[config.mk]
export PLATFORM = asap7
export DESIGN_NAME = datapath
export DESIGN_NICKNAME = d
export VERILOG_FILES = /design/src/rtl/datapath.sv
export SDC_FILE = /design/constraint.sdc
export NUM_CORES = 1
export LEC_CHECK = 0
export BUFFER_PORTS_ARGS = -buffer_cell BUFx2_ASAP7_75t_R
export CAP_MARGIN = 5
export CORE_MARGIN = 2
export CORE_UTILIZATION = 45
export CORNER = TC
export CTS_CLUSTER_SIZE = 40
export DETAILED_ROUTE_END_ITERATION = 10
export PLACE_DENSITY = 0.63
export SLEW_MARGIN = 20
export SYNTH_ARGS = -nofsm -noshare
export SYNTH_HDL_FRONTEND = slang
export SYNTH_SLANG_ARGS = --single-unit
[constraint.sdc]
# times in ps, capacitances in fF
create_clock -name clk -period 1070 [get_ports clk]
set_clock_uncertainty 15 [all_clocks]
set_input_delay 214 -clock clk [delete_from_list [all_inputs] [get_ports clk]]
set_output_delay 214 -clock clk [all_outputs]
set_load 10 [all_outputs]
[src/rtl/datapath.sv]
// 8-bit datapath: 16x8 register file (r0 hardwired to zero) with two
// asynchronous read ports feeding an 8-operation combinational ALU.
module datapath (
   input  logic       clk,
   input  logic       rst,
   input  logic       alu_en,
   input  logic [2:0] alu_opcode,
   input  logic [7:0] user_write_data,
   input  logic [3:0] write_addr,
   input  logic [3:0] ra_addr,
   input  logic [3:0] rb_addr,
   input  logic       write_en,
   output logic [7:0] read_a,
   output logic [7:0] read_b,
   output logic       alu_zero,
   output logic       alu_carry
);

   typedef enum logic [2:0] {
      OP_ADD = 3'b000,
      OP_SUB = 3'b001,
      OP_AND = 3'b010,
      OP_OR  = 3'b011,
      OP_XOR = 3'b100,
      OP_NOT = 3'b101,
      OP_SHL = 3'b110,
      OP_SHR = 3'b111
   } alu_op_e;

   logic [7:0] regs_q [16];
   logic [7:0] regs_d [16];
   logic [7:0] alu_result;
   logic [7:0] write_data;
   logic [8:0] sum9;
   logic [8:0] diff9;

   assign read_a = regs_q[ra_addr];
   assign read_b = regs_q[rb_addr];

   // diff9[8] is the borrow: set exactly when read_a < read_b unsigned.
   assign sum9  = {1'b0, read_a} + {1'b0, read_b};
   assign diff9 = {1'b0, read_a} - {1'b0, read_b};

   always_comb begin
      alu_result = 8'h00;
      alu_carry  = 1'b0;
      case (alu_op_e'(alu_opcode))
         OP_ADD: begin
            alu_result = sum9[7:0];
            alu_carry  = sum9[8];
         end
         OP_SUB: begin
            alu_result = diff9[7:0];
            alu_carry  = diff9[8];
         end
         OP_AND: alu_result = read_a & read_b;
         OP_OR:  alu_result = read_a | read_b;
         OP_XOR: alu_result = read_a ^ read_b;
         OP_NOT: alu_result = ~read_a;
         OP_SHL: begin
            alu_result = {read_a[6:0], 1'b0};
            alu_carry  = read_a[7];
         end
         OP_SHR: begin
            alu_result = {1'b0, read_a[7:1]};
            alu_carry  = read_a[0];
         end
         default: ;
      endcase
   end

   assign alu_zero   = (alu_result == 8'h00);
   assign write_data = alu_en ? alu_result : user_write_data;

   always_comb begin
      regs_d = regs_q;
      if (write_en && (write_addr != 4'd0)) begin
         regs_d[write_addr] = write_data;
      end
      // r0 is pinned to zero so reads of it need no special-case mux.
      regs_d[0] = 8'h00;
   end

   // NOTE: the register array is reset because clearing every entry is part
   // of the block's visible behaviour, not just a convenience for simulation.
   always_ff @(posedge clk or negedge rst) begin
      if (!rst) begin
         for (int i = 0; i < 16; i++) begin
            regs_q[i] <= 8'h00;
         end
      end else begin
         // NOTE: non-blocking so every register samples pre-edge values.
         regs_q <= regs_d;
      end
   end

endmodule

==> results of run 1 <==
worst paths after layout:
| kind | start | to | slack, ps | cells after the start |
|---|---|---|---|---|
| setup / recovery | ra_addr[0] | alu_carry | 68 | 16 |
| hold / removal | regs_q[92] | regs_q[92] | 62 | 2 |
| max in group asynchronous | rst | regs_q[12] | 770 | 2 |
| hold reg to reg | regs_q[92] | regs_q[92] | 62 | 2 |
| setup reg to reg | regs_q[1] | regs_q[78] | 502 | 15 |
| min in group asynchronous | rst | regs_q[105] | 117 | 1 |
placed cells by master, fill, tap and decap left out, types with 12 or more instances in the layout:
cell type | netlist | routed
DFFASRHQNx1_ASAP7_75t_R | 120 | 120
BUFx10_ASAP7_75t_R | 0 | 21
OA31x2_ASAP7_75t_R | 12 | 12
MAJx2_ASAP7_75t_R | 12 | 12
TIEHIx1_ASAP7_75t_R | 1 | 120
AOI22x1_ASAP7_75t_R | 21 | 21
AND3x1_ASAP7_75t_R | 31 | 31
OA21x2_ASAP7_75t_R | 18 | 18
INVx1_ASAP7_75t_R | 60 | 60
AO21x1_ASAP7_75t_R | 178 | 178
NAND2x1_ASAP7_75t_R | 73 | 73
BUFx2_ASAP7_75t_R | 60 | 43
AO32x1_ASAP7_75t_R | 12 | 12
AND2x2_ASAP7_75t_R | 87 | 87
OA211x2_ASAP7_75t_R | 67 | 67
NOR2x1_ASAP7_75t_R | 137 | 137
OR3x1_ASAP7_75t_R | 27 | 27
worst max-delay path, cell delays in order:
cell                 delay [ps]
BUFx2_ASAP7_75t_R            40
INVx2_ASAP7_75t_R            77
AO211x2_ASAP7_75t_R          48
AO32x1_ASAP7_75t_R           24
OA22x2_ASAP7_75t_R           31
INVx2_ASAP7_75t_R            20
AND2x2_ASAP7_75t_R           29
FAx1_ASAP7_75t_R             22
INVx1_ASAP7_75t_R            21
MAJx2_ASAP7_75t_R            33
AO221x1_ASAP7_75t_R          34
OA211x2_ASAP7_75t_R          38
AO21x1_ASAP7_75t_R           22
OA211x2_ASAP7_75t_R          37
OR3x1_ASAP7_75t_R            27
BUFx2_ASAP7_75t_R            36
per-stage QoR:
stage	utilization, %	instances
6_report	49.5	1306
2_1_floorplan	-	1183
3_3_place_gp	47.5	1273
4_1_cts	49.4	1305
5_1_grt	49.5	1306
3_5_place_dp	47.5	1273
routing by layer:
layer	vias to the layer above	GRT usage, %	wire, um
M1	3794	-	-
M2	5966	22.7	1400
M3	691	18.2	1710
M4	47	2.57	397
M5	0	1.71	62
M6	0	0	0
M7	-	0	0
synth_stat cells, types with 2 or more instances:
library cell / instances / area, um^2
AO21x1_ASAP7_75t_R: 178 / 15.6
NOR2x1_ASAP7_75t_R: 137 / 12.0
DFFASRHQNx1_ASAP7_75t_R: 120 / 45.5
AND2x2_ASAP7_75t_R: 87 / 7.61
NAND2x1_ASAP7_75t_R: 73 / 6.39
OA211x2_ASAP7_75t_R: 67 / 7.81
BUFx2_ASAP7_75t_R: 60 / 4.37
INVx1_ASAP7_75t_R: 60 / 2.62
AND3x1_ASAP7_75t_R: 31 / 2.71
OR3x1_ASAP7_75t_R: 27 / 2.36
AOI22x1_ASAP7_75t_R: 21 / 3.06
BUFx3_ASAP7_75t_R: 21 / 1.84
OA21x2_ASAP7_75t_R: 18 / 1.84
AO32x1_ASAP7_75t_R: 12 / 1.40
MAJx2_ASAP7_75t_R: 12 / 1.57
OA31x2_ASAP7_75t_R: 12 / 2.62
AO21x2_ASAP7_75t_R: 10 / 1.02
AO221x1_ASAP7_75t_R: 10 / 1.46
OAI21x1_ASAP7_75t_R: 10 / 1.17
AO211x2_ASAP7_75t_R: 9 / 2.10
XNOR2x2_ASAP7_75t_R: 9 / 1.44
AND4x1_ASAP7_75t_R: 8 / 0.816
AOI211x1_ASAP7_75t_R: 8 / 1.40
AOI21x1_ASAP7_75t_R: 7 / 0.816
AOI221x1_ASAP7_75t_R: 7 / 1.43
INVx2_ASAP7_75t_R: 7 / 0.408
OR2x2_ASAP7_75t_R: 7 / 0.612
XOR2x2_ASAP7_75t_R: 5 / 0.802
OA22x2_ASAP7_75t_R: 4 / 0.583
AO22x1_ASAP7_75t_R: 3 / 0.394
BUFx4f_ASAP7_75t_R: 3 / 0.350
BUFx6f_ASAP7_75t_R: 3 / 0.437
NAND3x1_ASAP7_75t_R: 3 / 0.481
AO222x2_ASAP7_75t_R: 2 / 0.350
FAx1_ASAP7_75t_R: 2 / 0.408
INVx3_ASAP7_75t_R: 2 / 0.146
layout make-up:
class                           instances  share of cell area, %
Clock buffer                           25                   3.30
Clock inverter                          7                  0.412
Inverter                               69                   2.14
Multi-Input combinational cell        786                   54.7
Sequential cell                       120                   30.6
Tap cell                              128                   2.51
Tie cell                              120                   3.53
Timing Repair Buffer                   51                   2.85
cells by family after synthesis:
group,count (synthesis),synth area share (%)
AO/OA/AOI/OAI,381,31.7
XOR/XNOR,14,1.64
adder cells (fa/ha/maj),14,1.44
buffers and inverters,157,7.61
flip-flops,120,33.1
other,1,0.0319
AND/OR/NAND/NOR,377,24.4
power groups by stage:
stage / clock (uW) / sequential (uW) / combinational [uW]
2_1_floorplan: 0 / 202 / 218
3_3_place_gp: 0 / 209 / 242
3_5_place_dp: 0 / 209 / 244
4_1_cts: 158 / 207 / 245
5_1_grt: 162 / 210 / 257
6_report: 156 / 207 / 246
==> results_dict.tcl, run 1 <==
set metrics [dict create \
    setup_viol 0 \
    detail_route.drc_violations 0 \
    p_switching_uw 225 \
    average_detailed_routed_wire_length_per_instance_um 2.74 \
    drt_first_pass_iters 4 \
    placement_rows 64 \
    power_leakage_uw 0.0945 \
    drive_above_1_share_pct 28.7 \
    min_path_type "flip-flop to flip-flop" \
    maximum_number_of_pins_on_one_net_before_global_route_repair 66 \
    place.gp.congestion 0.609 \
    clkPwrFrac_pct 25.6 \
    post-cts-setup-buffers 0 \
    multi_input_comb_area_um2 81.3 \
    floorplan.die_area_um2 461 \
    post_syn_area_um2 137 \
    critical_path.startpoint_type "input pin" \
    clockBufferDepth 2 \
    clock_tree_from_tritoncts "done" \
    cts-htree-levels 4 \
    run_status "finished clean" \
    ys_dominant_reg_cell "DFFASRHQNx1_ASAP7_75t_R" \
    grt_pass1_vias 9015 \
    number_of_port_buffers 44 \
    finalCritPeriodShare_pct 93.6 \
    largest_register_ffs 120 \
    cts_hold_buf 0 \
    power_density_over_the_cells_nw_per_um2 4100 \
    dp_slack_ps 81.9 \
    synth_cells 1064 \
    final_net_count 1194 \
    floorplan.die.height_um 21.5 \
    max_freq_mhz 998 \
    remaining_overflow_grt 0 \
    drt_iter0_drc 309 \
    n_antenna_cell 0 \
    clk_transition_reported_paths_ps 14 \
    worst_slew_pin_slew_ps 247 \
    post_synth.cell_area_avg_um2 0.129 \
    dpl.hpwl_mm 2.61 \
    pwr-share-comb_pct 40.3 \
    detailed_place.area_um2 143 \
    core_um2 300 \
    switching_share_pct 36.9 \
    setup_slack_ps 68.2 \
    cts-buffers-inserted 17 \
    num-fill-cells 1637 \
    cts.sinks 120 \
    hold-worst-slack_ps 62.1 \
    clock_network_latency_to_the_later_pin_of_the_worst_skew_pair_ps 85 \
    drt-total-wl_mm 3.57 \
    synth-seq-area-share_pct 33.1 \
    asyncSetResetFlopFracSynth_pct 100 \
    crit_required_ps 841 \
    max-vdd-ir-drop_mv 1.17 \
    area.growth.synth_to_final_pct 8.34 \
    max_flop_register "regs_q" \
    setup.worst_path.class "input pin to output port" \
    report.final.hold_viol_count 0 \
    rsz_0062_raised_after_global_routing "false" \
    max_slew_margin_pct 22.8 \
    postCtsResizedCells 0 \
    via_density_per_instance 8.04 \
    worstPathMaxFanout 34 \
    power.sequential.fraction_pct 34.0 \
    cts-root-buf "BUFx4_ASAP7_75t_R" \
    critPathCaptureType "output port" \
    chipWidth_um 21.5 \
    final_cell_area_um2 149 \
    initial_utilization_pct 45.7 \
    p_int_uw 384 \
    route.antenna.remaining_nets 0 \
    synth-seq-cells 120 \
    p_total_uw 609 \
    vias 10500 \
    io-pin-count 45 \
    timing.setup.tns_ps 0 \
    largestRegisters "regs_q (120)" \
    cp_data_arrival_time_ps 773 \
    final-seq-area_um2 45.5 \
    shortest_period_the_worst_path_allows_ps 1002 \
    report.final.slew_viol_count 0 \
    drv_cap 0 \
    grt_first_pass_wirelength_mm 5.33 \
    track_usage_pct 9.28 \
    yosysWarnings 1 \
    synth.distinct_cells 45 \
]
Note: power is estimated with default switching activity, not from simulation.
==> inputs of run 2 (changes only) <==
GPL_TIMING_DRIVEN = 0   (was not set)
SLEW_MARGIN = not set   (was 20)
==> run 2 against run 1 <==
Effect of this change: hold slack worse by 0.24 ps; sequential power hardly changed; final cell count is 5.8% higher; clock-buffer cell count is 3 lower; cell area grew 4.2%; utilization up 2.1 points; clock power down 7%; combinational power grew 4%; via count grew 5.9%; register-to-register slack improved by 7 ps; sequential share of layout area shrank 1.2 points.
==> results_dict.tcl, run 2 (synthesis results as in run 1) <==
set metrics [dict create \
    run_status "finished clean" \
    worst_slew_pin_slew_ps 131 \
    largestRegisters "regs_q (120)" \
    average_detailed_routed_wire_length_per_instance_um 2.91 \
    drv_cap 0 \
    cts-htree-levels 4 \
    max_slew_margin_pct 58.9 \
    finalCritPeriodShare_pct 91.0 \
    layout.cells.most_common_list "AO21x1_ASAP7_75t_R, NOR2x1_ASAP7_75t_R, DFFASRHQNx1_ASAP7_75t_R, TIEHIx1_ASAP7_75t_R, BUFx2_ASAP7_75t_R" \
    clock_network_latency_to_the_later_pin_of_the_worst_skew_pair_ps 86 \
    report.final.hold_viol_count 0 \
    postCtsResizedCells 0 \
    critical_path.cell_chain "BUFx2, BUFx6f, BUFx3, NAND2x1, OA211x2, OR3x1, NAND3x1, NAND2x1, FAx1, INVx1, MAJx2, AO221x1, OA211x2, AO21x1, OA211x2, OR3x1, BUFx2" \
    drt-total-wl_mm 4.02 \
    number_of_port_buffers 38 \
    detail_route.drc_violations 0 \
    cp_data_arrival_time_ps 745 \
    leading_cell_type_in_the_layout_fill_and_taps_excluded "AO21x1_ASAP7_75t_R" \
    report.final.slew_viol_count 0 \
    max-vdd-ir-drop_mv 1.38 \
    grt_pass1_vias 9328 \
    dp_slack_ps 103 \
    worstPathMaxFanout 10 \
    power_leakage_uw 0.102 \
    cts-root-buf "BUFx4_ASAP7_75t_R" \
    maximum_number_of_pins_on_one_net_before_global_route_repair 57 \
    cts.sinks 120 \
    clock_tree_from_tritoncts "done" \
    multi_input_comb_area_um2 81.3 \
    power_density_over_the_cells_nw_per_um2 3940 \
    critPathCaptureType "output port" \
    place.gp.congestion 0.627 \
    critical_path.startpoint_type "input pin" \
    critical_path.top_delay_family "compound AO/OA/AOI/OAI gates" \
    chipWidth_um 21.5 \
    cts-buffers-inserted 17 \
    crit_required_ps 841 \
    detailed_place.area_um2 150 \
    track_usage_pct 10.3 \
    final-seq-area_um2 45.5 \
    max_flop_register "regs_q" \
    floorplan.die_area_um2 461 \
    post-cts-setup-buffers 0 \
    crit_path_max_incr_delay_ps 38 \
    setup_slack_ps 96.4 \
    most_common_cell_type_on_the_critical_path "OA211x2_ASAP7_75t_R" \
    p_total_uw 611 \
    dpl.hpwl_mm 3.04 \
    largest_register_ffs 120 \
    hold-worst-slack_ps 61.9 \
    max_freq_mhz 1030 \
    setup.worst_path.class "input pin to output port" \
    final_cell_area_um2 155 \
    core_um2 300 \
    route.antenna.remaining_nets 0 \
    initial_utilization_pct 45.7 \
    drt_first_pass_iters 4 \
    drt_iter0_drc 306 \
    io-pin-count 45 \
    rsz_0062_raised_after_global_routing "false" \
    setup_viol 0 \
    n_antenna_cell 0 \
    clk_transition_reported_paths_ps 15 \
    remaining_overflow_grt 0 \
    drive_above_1_share_pct 33.0 \
    floorplan.die.height_um 21.5 \
    slowest_stage "OA211x2_ASAP7_75t_R" \
    via_density_per_instance 8.04 \
    area.growth.synth_to_final_pct 12.9 \
    final_net_count 1271 \
    grt_first_pass_wirelength_mm 5.79 \
    clockBufferDepth 2 \
    worstPathBufferInverterCount 5 \
    placement_rows 64 \
    num-fill-cells 1675 \
    min_path_type "flip-flop to flip-flop" \
    cts_hold_buf 0 \
    vias 11100 \
    timing.setup.tns_ps 0 \
    shortest_period_the_worst_path_allows_ps 974 \
]
run 2: cell types whose count changed in the layout (fill, tap and decap cells not counted), sizes merged:
cell and delta:
BUF +74, INV +2
run 2: final timing paths:
| kind | end | slack (ps) | cells after the start | startpoint |
|---|---|---|---|---|
| setup / recovery | alu_carry | 96 | 17 | rb_addr[0] |
| hold / removal | regs_q[8] | 62 | 2 | regs_q[8] |
| setup reg to reg | regs_q[54] | 508 | 16 | regs_q[17] |
| hold reg to reg | regs_q[8] | 62 | 2 | regs_q[8] |
| max in group asynchronous | regs_q[24] | 825 | 2 | rst |
| min in group asynchronous | regs_q[90] | 120 | 1 | rst |
run 2: layer usage:
layer / up-vias / GRT usage, % / wire [um]
M6: 0 / 0 / 0
M1: 3947 / - / -
M2: 6296 / 24.5 / 1520
M7: - / 0 / 0
M3: 813 / 21.0 / 1970
M4: 62 / 2.23 / 431
M5: 0 / 2.23 / 93
run 2: final cells by class:
type | instances | area share [%]
inverters | 69 | 2.05
plain buffers | 88 | 4.69
clock buffers | 22 | 2.79
multi-input cells | 786 | 52.5
clock inverters | 9 | 0.489
tie cells | 120 | 3.39
repair buffers | 40 | 2.37
well taps | 128 | 2.41
flip-flops and latches | 120 | 29.4
run 2: power breakdown:
part	total [uW]	switching [uW]	internal [uW]
logic	256	130	126
clock network	145	58.5	86.8
registers	209	41.3	168
total	611	230	381
run 2: metrics by stage:
stage	std cells	utilization (%)
CTS	1382	51.6
finish	1382	51.6
floorplan	1183	-
detailed placement	1351	49.9
global route	1382	51.6
global placement	1349	49.6
run 2: tightest hold or removal path: stages, from the launching register on:
cell and delay [ps]:
DFFASRHQNx1_ASAP7_75t_R 58, NOR2x1_ASAP7_75t_R 14, AO21x1_ASAP7_75t_R 19
==> inputs of run 3 (changes only) <==
BUFFER_PORTS_ARGS = not set   (was -buffer_cell BUFx2_ASAP7_75t_R)
CORE_ASPECT_RATIO = 1.4   (was not set)
DONT_BUFFER_PORTS = 1   (was not set)
PLACE_DENSITY = 0.62   (was 0.63)
REMOVE_ABC_BUFFERS = 1   (was not set)
==> run 3 against run 2 <==
Effect of this change: cell area fell by 6.5%; global-route usage fell by 0.99 points; total power fell by 4.2%; sequential share of layout area rose by 2.0 points; largest cell class unchanged.
==> results_dict.tcl, run 3 (synthesis results as in run 1) <==
set metrics [dict create \
    worstPathMaxFanout 38 \
    grt_pass1_vias 8950 \
    max_flop_register "regs_q" \
    hold_depth 2 \
    vias 10200 \
    rr_endpoint "regs_q[78]" \
    drv_cap 0 \
    regToRegSetupSlack_ps 457 \
    initial_utilization_pct 46.1 \
    detail_route.drc_violations 0 \
    setup.worst_path.class "input pin to output port" \
    placement_rows 75 \
    floorplan.die_area_um2 463 \
    hold-worst-slack_ps 61.9 \
    average_detailed_routed_wire_length_per_instance_um 2.84 \
    n_antenna_cell 0 \
    power_leakage_uw 0.0897 \
    min_path_type "flip-flop to flip-flop" \
    cts.sinks 120 \
    post-cts-setup-buffers 0 \
    clk_transition_reported_paths_ps 13 \
    maximum_number_of_pins_on_one_net_before_global_route_repair 121 \
    timing.setup.tns_ps 0 \
    remaining_overflow_grt 0 \
    clock_tree_from_tritoncts "done" \
    cts-buffers-inserted 17 \
    min_from "regs_q[47]" \
    rsz_0062_raised_after_global_routing "false" \
    via_density_per_instance 7.99 \
    area.growth.synth_to_final_pct 5.59 \
    cts-root-buf "BUFx4_ASAP7_75t_R" \
    max_slew_margin_pct 28.4 \
    shortest_period_the_worst_path_allows_ps 1021 \
    num-fill-cells 1602 \
    max_freq_mhz 979 \
    layout.cells.most_common_list "AO21x1_ASAP7_75t_R, NOR2x1_ASAP7_75t_R, DFFASRHQNx1_ASAP7_75t_R, TIEHIx1_ASAP7_75t_R, AND2x2_ASAP7_75t_R" \
    cts_hold_buf 0 \
    cp_data_arrival_time_ps 792 \
    core_um2 297 \
    io-pin-count 45 \
    drt_first_pass_iters 4 \
    leading_cell_type_in_the_layout_fill_and_taps_excluded "AO21x1_ASAP7_75t_R" \
    r2r-start "regs_q[65]" \
    clock_network_latency_to_the_later_pin_of_the_worst_skew_pair_ps 86 \
    largest_register_ffs 120 \
    number_of_port_buffers 0 \
    clockBufferDepth 2 \
    finalCritPeriodShare_pct 95.4 \
    crit_path_max_incr_delay_ps 67 \
    crit_required_ps 841 \
    slowest_stage "INVx1_ASAP7_75t_R" \
    layout.core_utilization_pct 48.7 \
    postCtsResizedCells 0 \
    grt_first_pass_wirelength_mm 5.33 \
    route.antenna.remaining_nets 0 \
    placed_cells_incl_taps 1245 \
    track_usage_pct 9.33 \
    run_status "finished clean" \
    report.final.hold_viol_count 0 \
    setup_viol 0 \
    place.gp.congestion 0.567 \
    fin_cells 1276 \
    dpl.hpwl_mm 2.43 \
    p_total_uw 585 \
    holdPathEnd "regs_q[47]" \
    largestRegisters "regs_q (120)" \
    drive_above_1_share_pct 25.4 \
    chipWidth_um 18.8 \
    critical_path.cell_chain "INVx1, AND2x2, AOI221x1, AOI22x1, INVx3, AND2x2, FAx1, INVx1, MAJx2, AO221x1, OA211x2, AO21x1, OA211x2, OR3x1" \
    max-vdd-ir-drop_mv 1.22 \
    critPathCaptureType "output port" \
    cts-htree-levels 4 \
    critical_path.startpoint_type "input pin" \
    worst_slew_pin_slew_ps 229 \
    worstPathBufferInverterCount 3 \
    critical_path.top_delay_family "compound AO/OA/AOI/OAI gates" \
    floorplan.die.height_um 24.7 \
    power_density_over_the_cells_nw_per_um2 4040 \
    reg2regPathDepth 13 \
    drt_iter0_drc 278 \
    drt-total-wl_mm 3.62 \
    final_net_count 1143 \
    report.final.slew_viol_count 0 \
]
run 3: area by class of cell:
| cell class | count | area [um^2] | share of cell area [%] |
|---|---|---|---|
| multi-input combinational | 786 | 81.3 | 56.1 |
| tap | 150 | 4.37 | 3.02 |
| sequential | 120 | 45.5 | 31.4 |
| clock inverter | 4 | 0.321 | 0.221 |
| tie | 120 | 5.25 | 3.62 |
| inverter | 69 | 3.18 | 2.19 |
| clock buffer | 27 | 5.03 | 3.47 |
run 3: per-stage QoR:
| stage | setup slack [ps] | cell area, um^2 |
|---|---|---|
| after floorplan | 147 | 135 |
| after global placement | 55.8 | 140 |
| after detailed placement | 57.4 | 140 |
| after CTS | 56.7 | 145 |
| after global routing | 39.8 | 145 |
| final | 48.7 | 145 |
run 3: worst max-delay path by stage:
stage / startpoint / to / slack, ps / cells past startpoint
detailed placement: rb_addr[1] / alu_carry / 57 / 14
global placement: ra_addr[1] / alu_carry / 56 / 14
floorplan: rb_addr[1] / alu_carry / 147 / 13
finish: rb_addr[1] / alu_carry / 49 / 14
CTS: rb_addr[1] / alu_carry / 57 / 14
global route: rb_addr[1] / alu_carry / 40 / 14
run 3: report_power, final:
group,internal [uW],switching [uW]
combinational,115,115
sequential,168,35.4
clock,96.5,55.1
run 3: routing by layer:
layer	routed length, um	vias up	GRT usage [%]
M7	0	-	0
M6	0	0	0
M5	55	0	1.84
M4	349	34	2.49
M3	1970	609	21.0
M2	1250	5857	19.6
M1	-	3691	-
run 3: worst min-delay path, cell delays in order (launching register included):
cell                     delay (ps)
DFFASRHQNx1_ASAP7_75t_R          57
NOR2x1_ASAP7_75t_R               14
AO21x1_ASAP7_75t_R               19
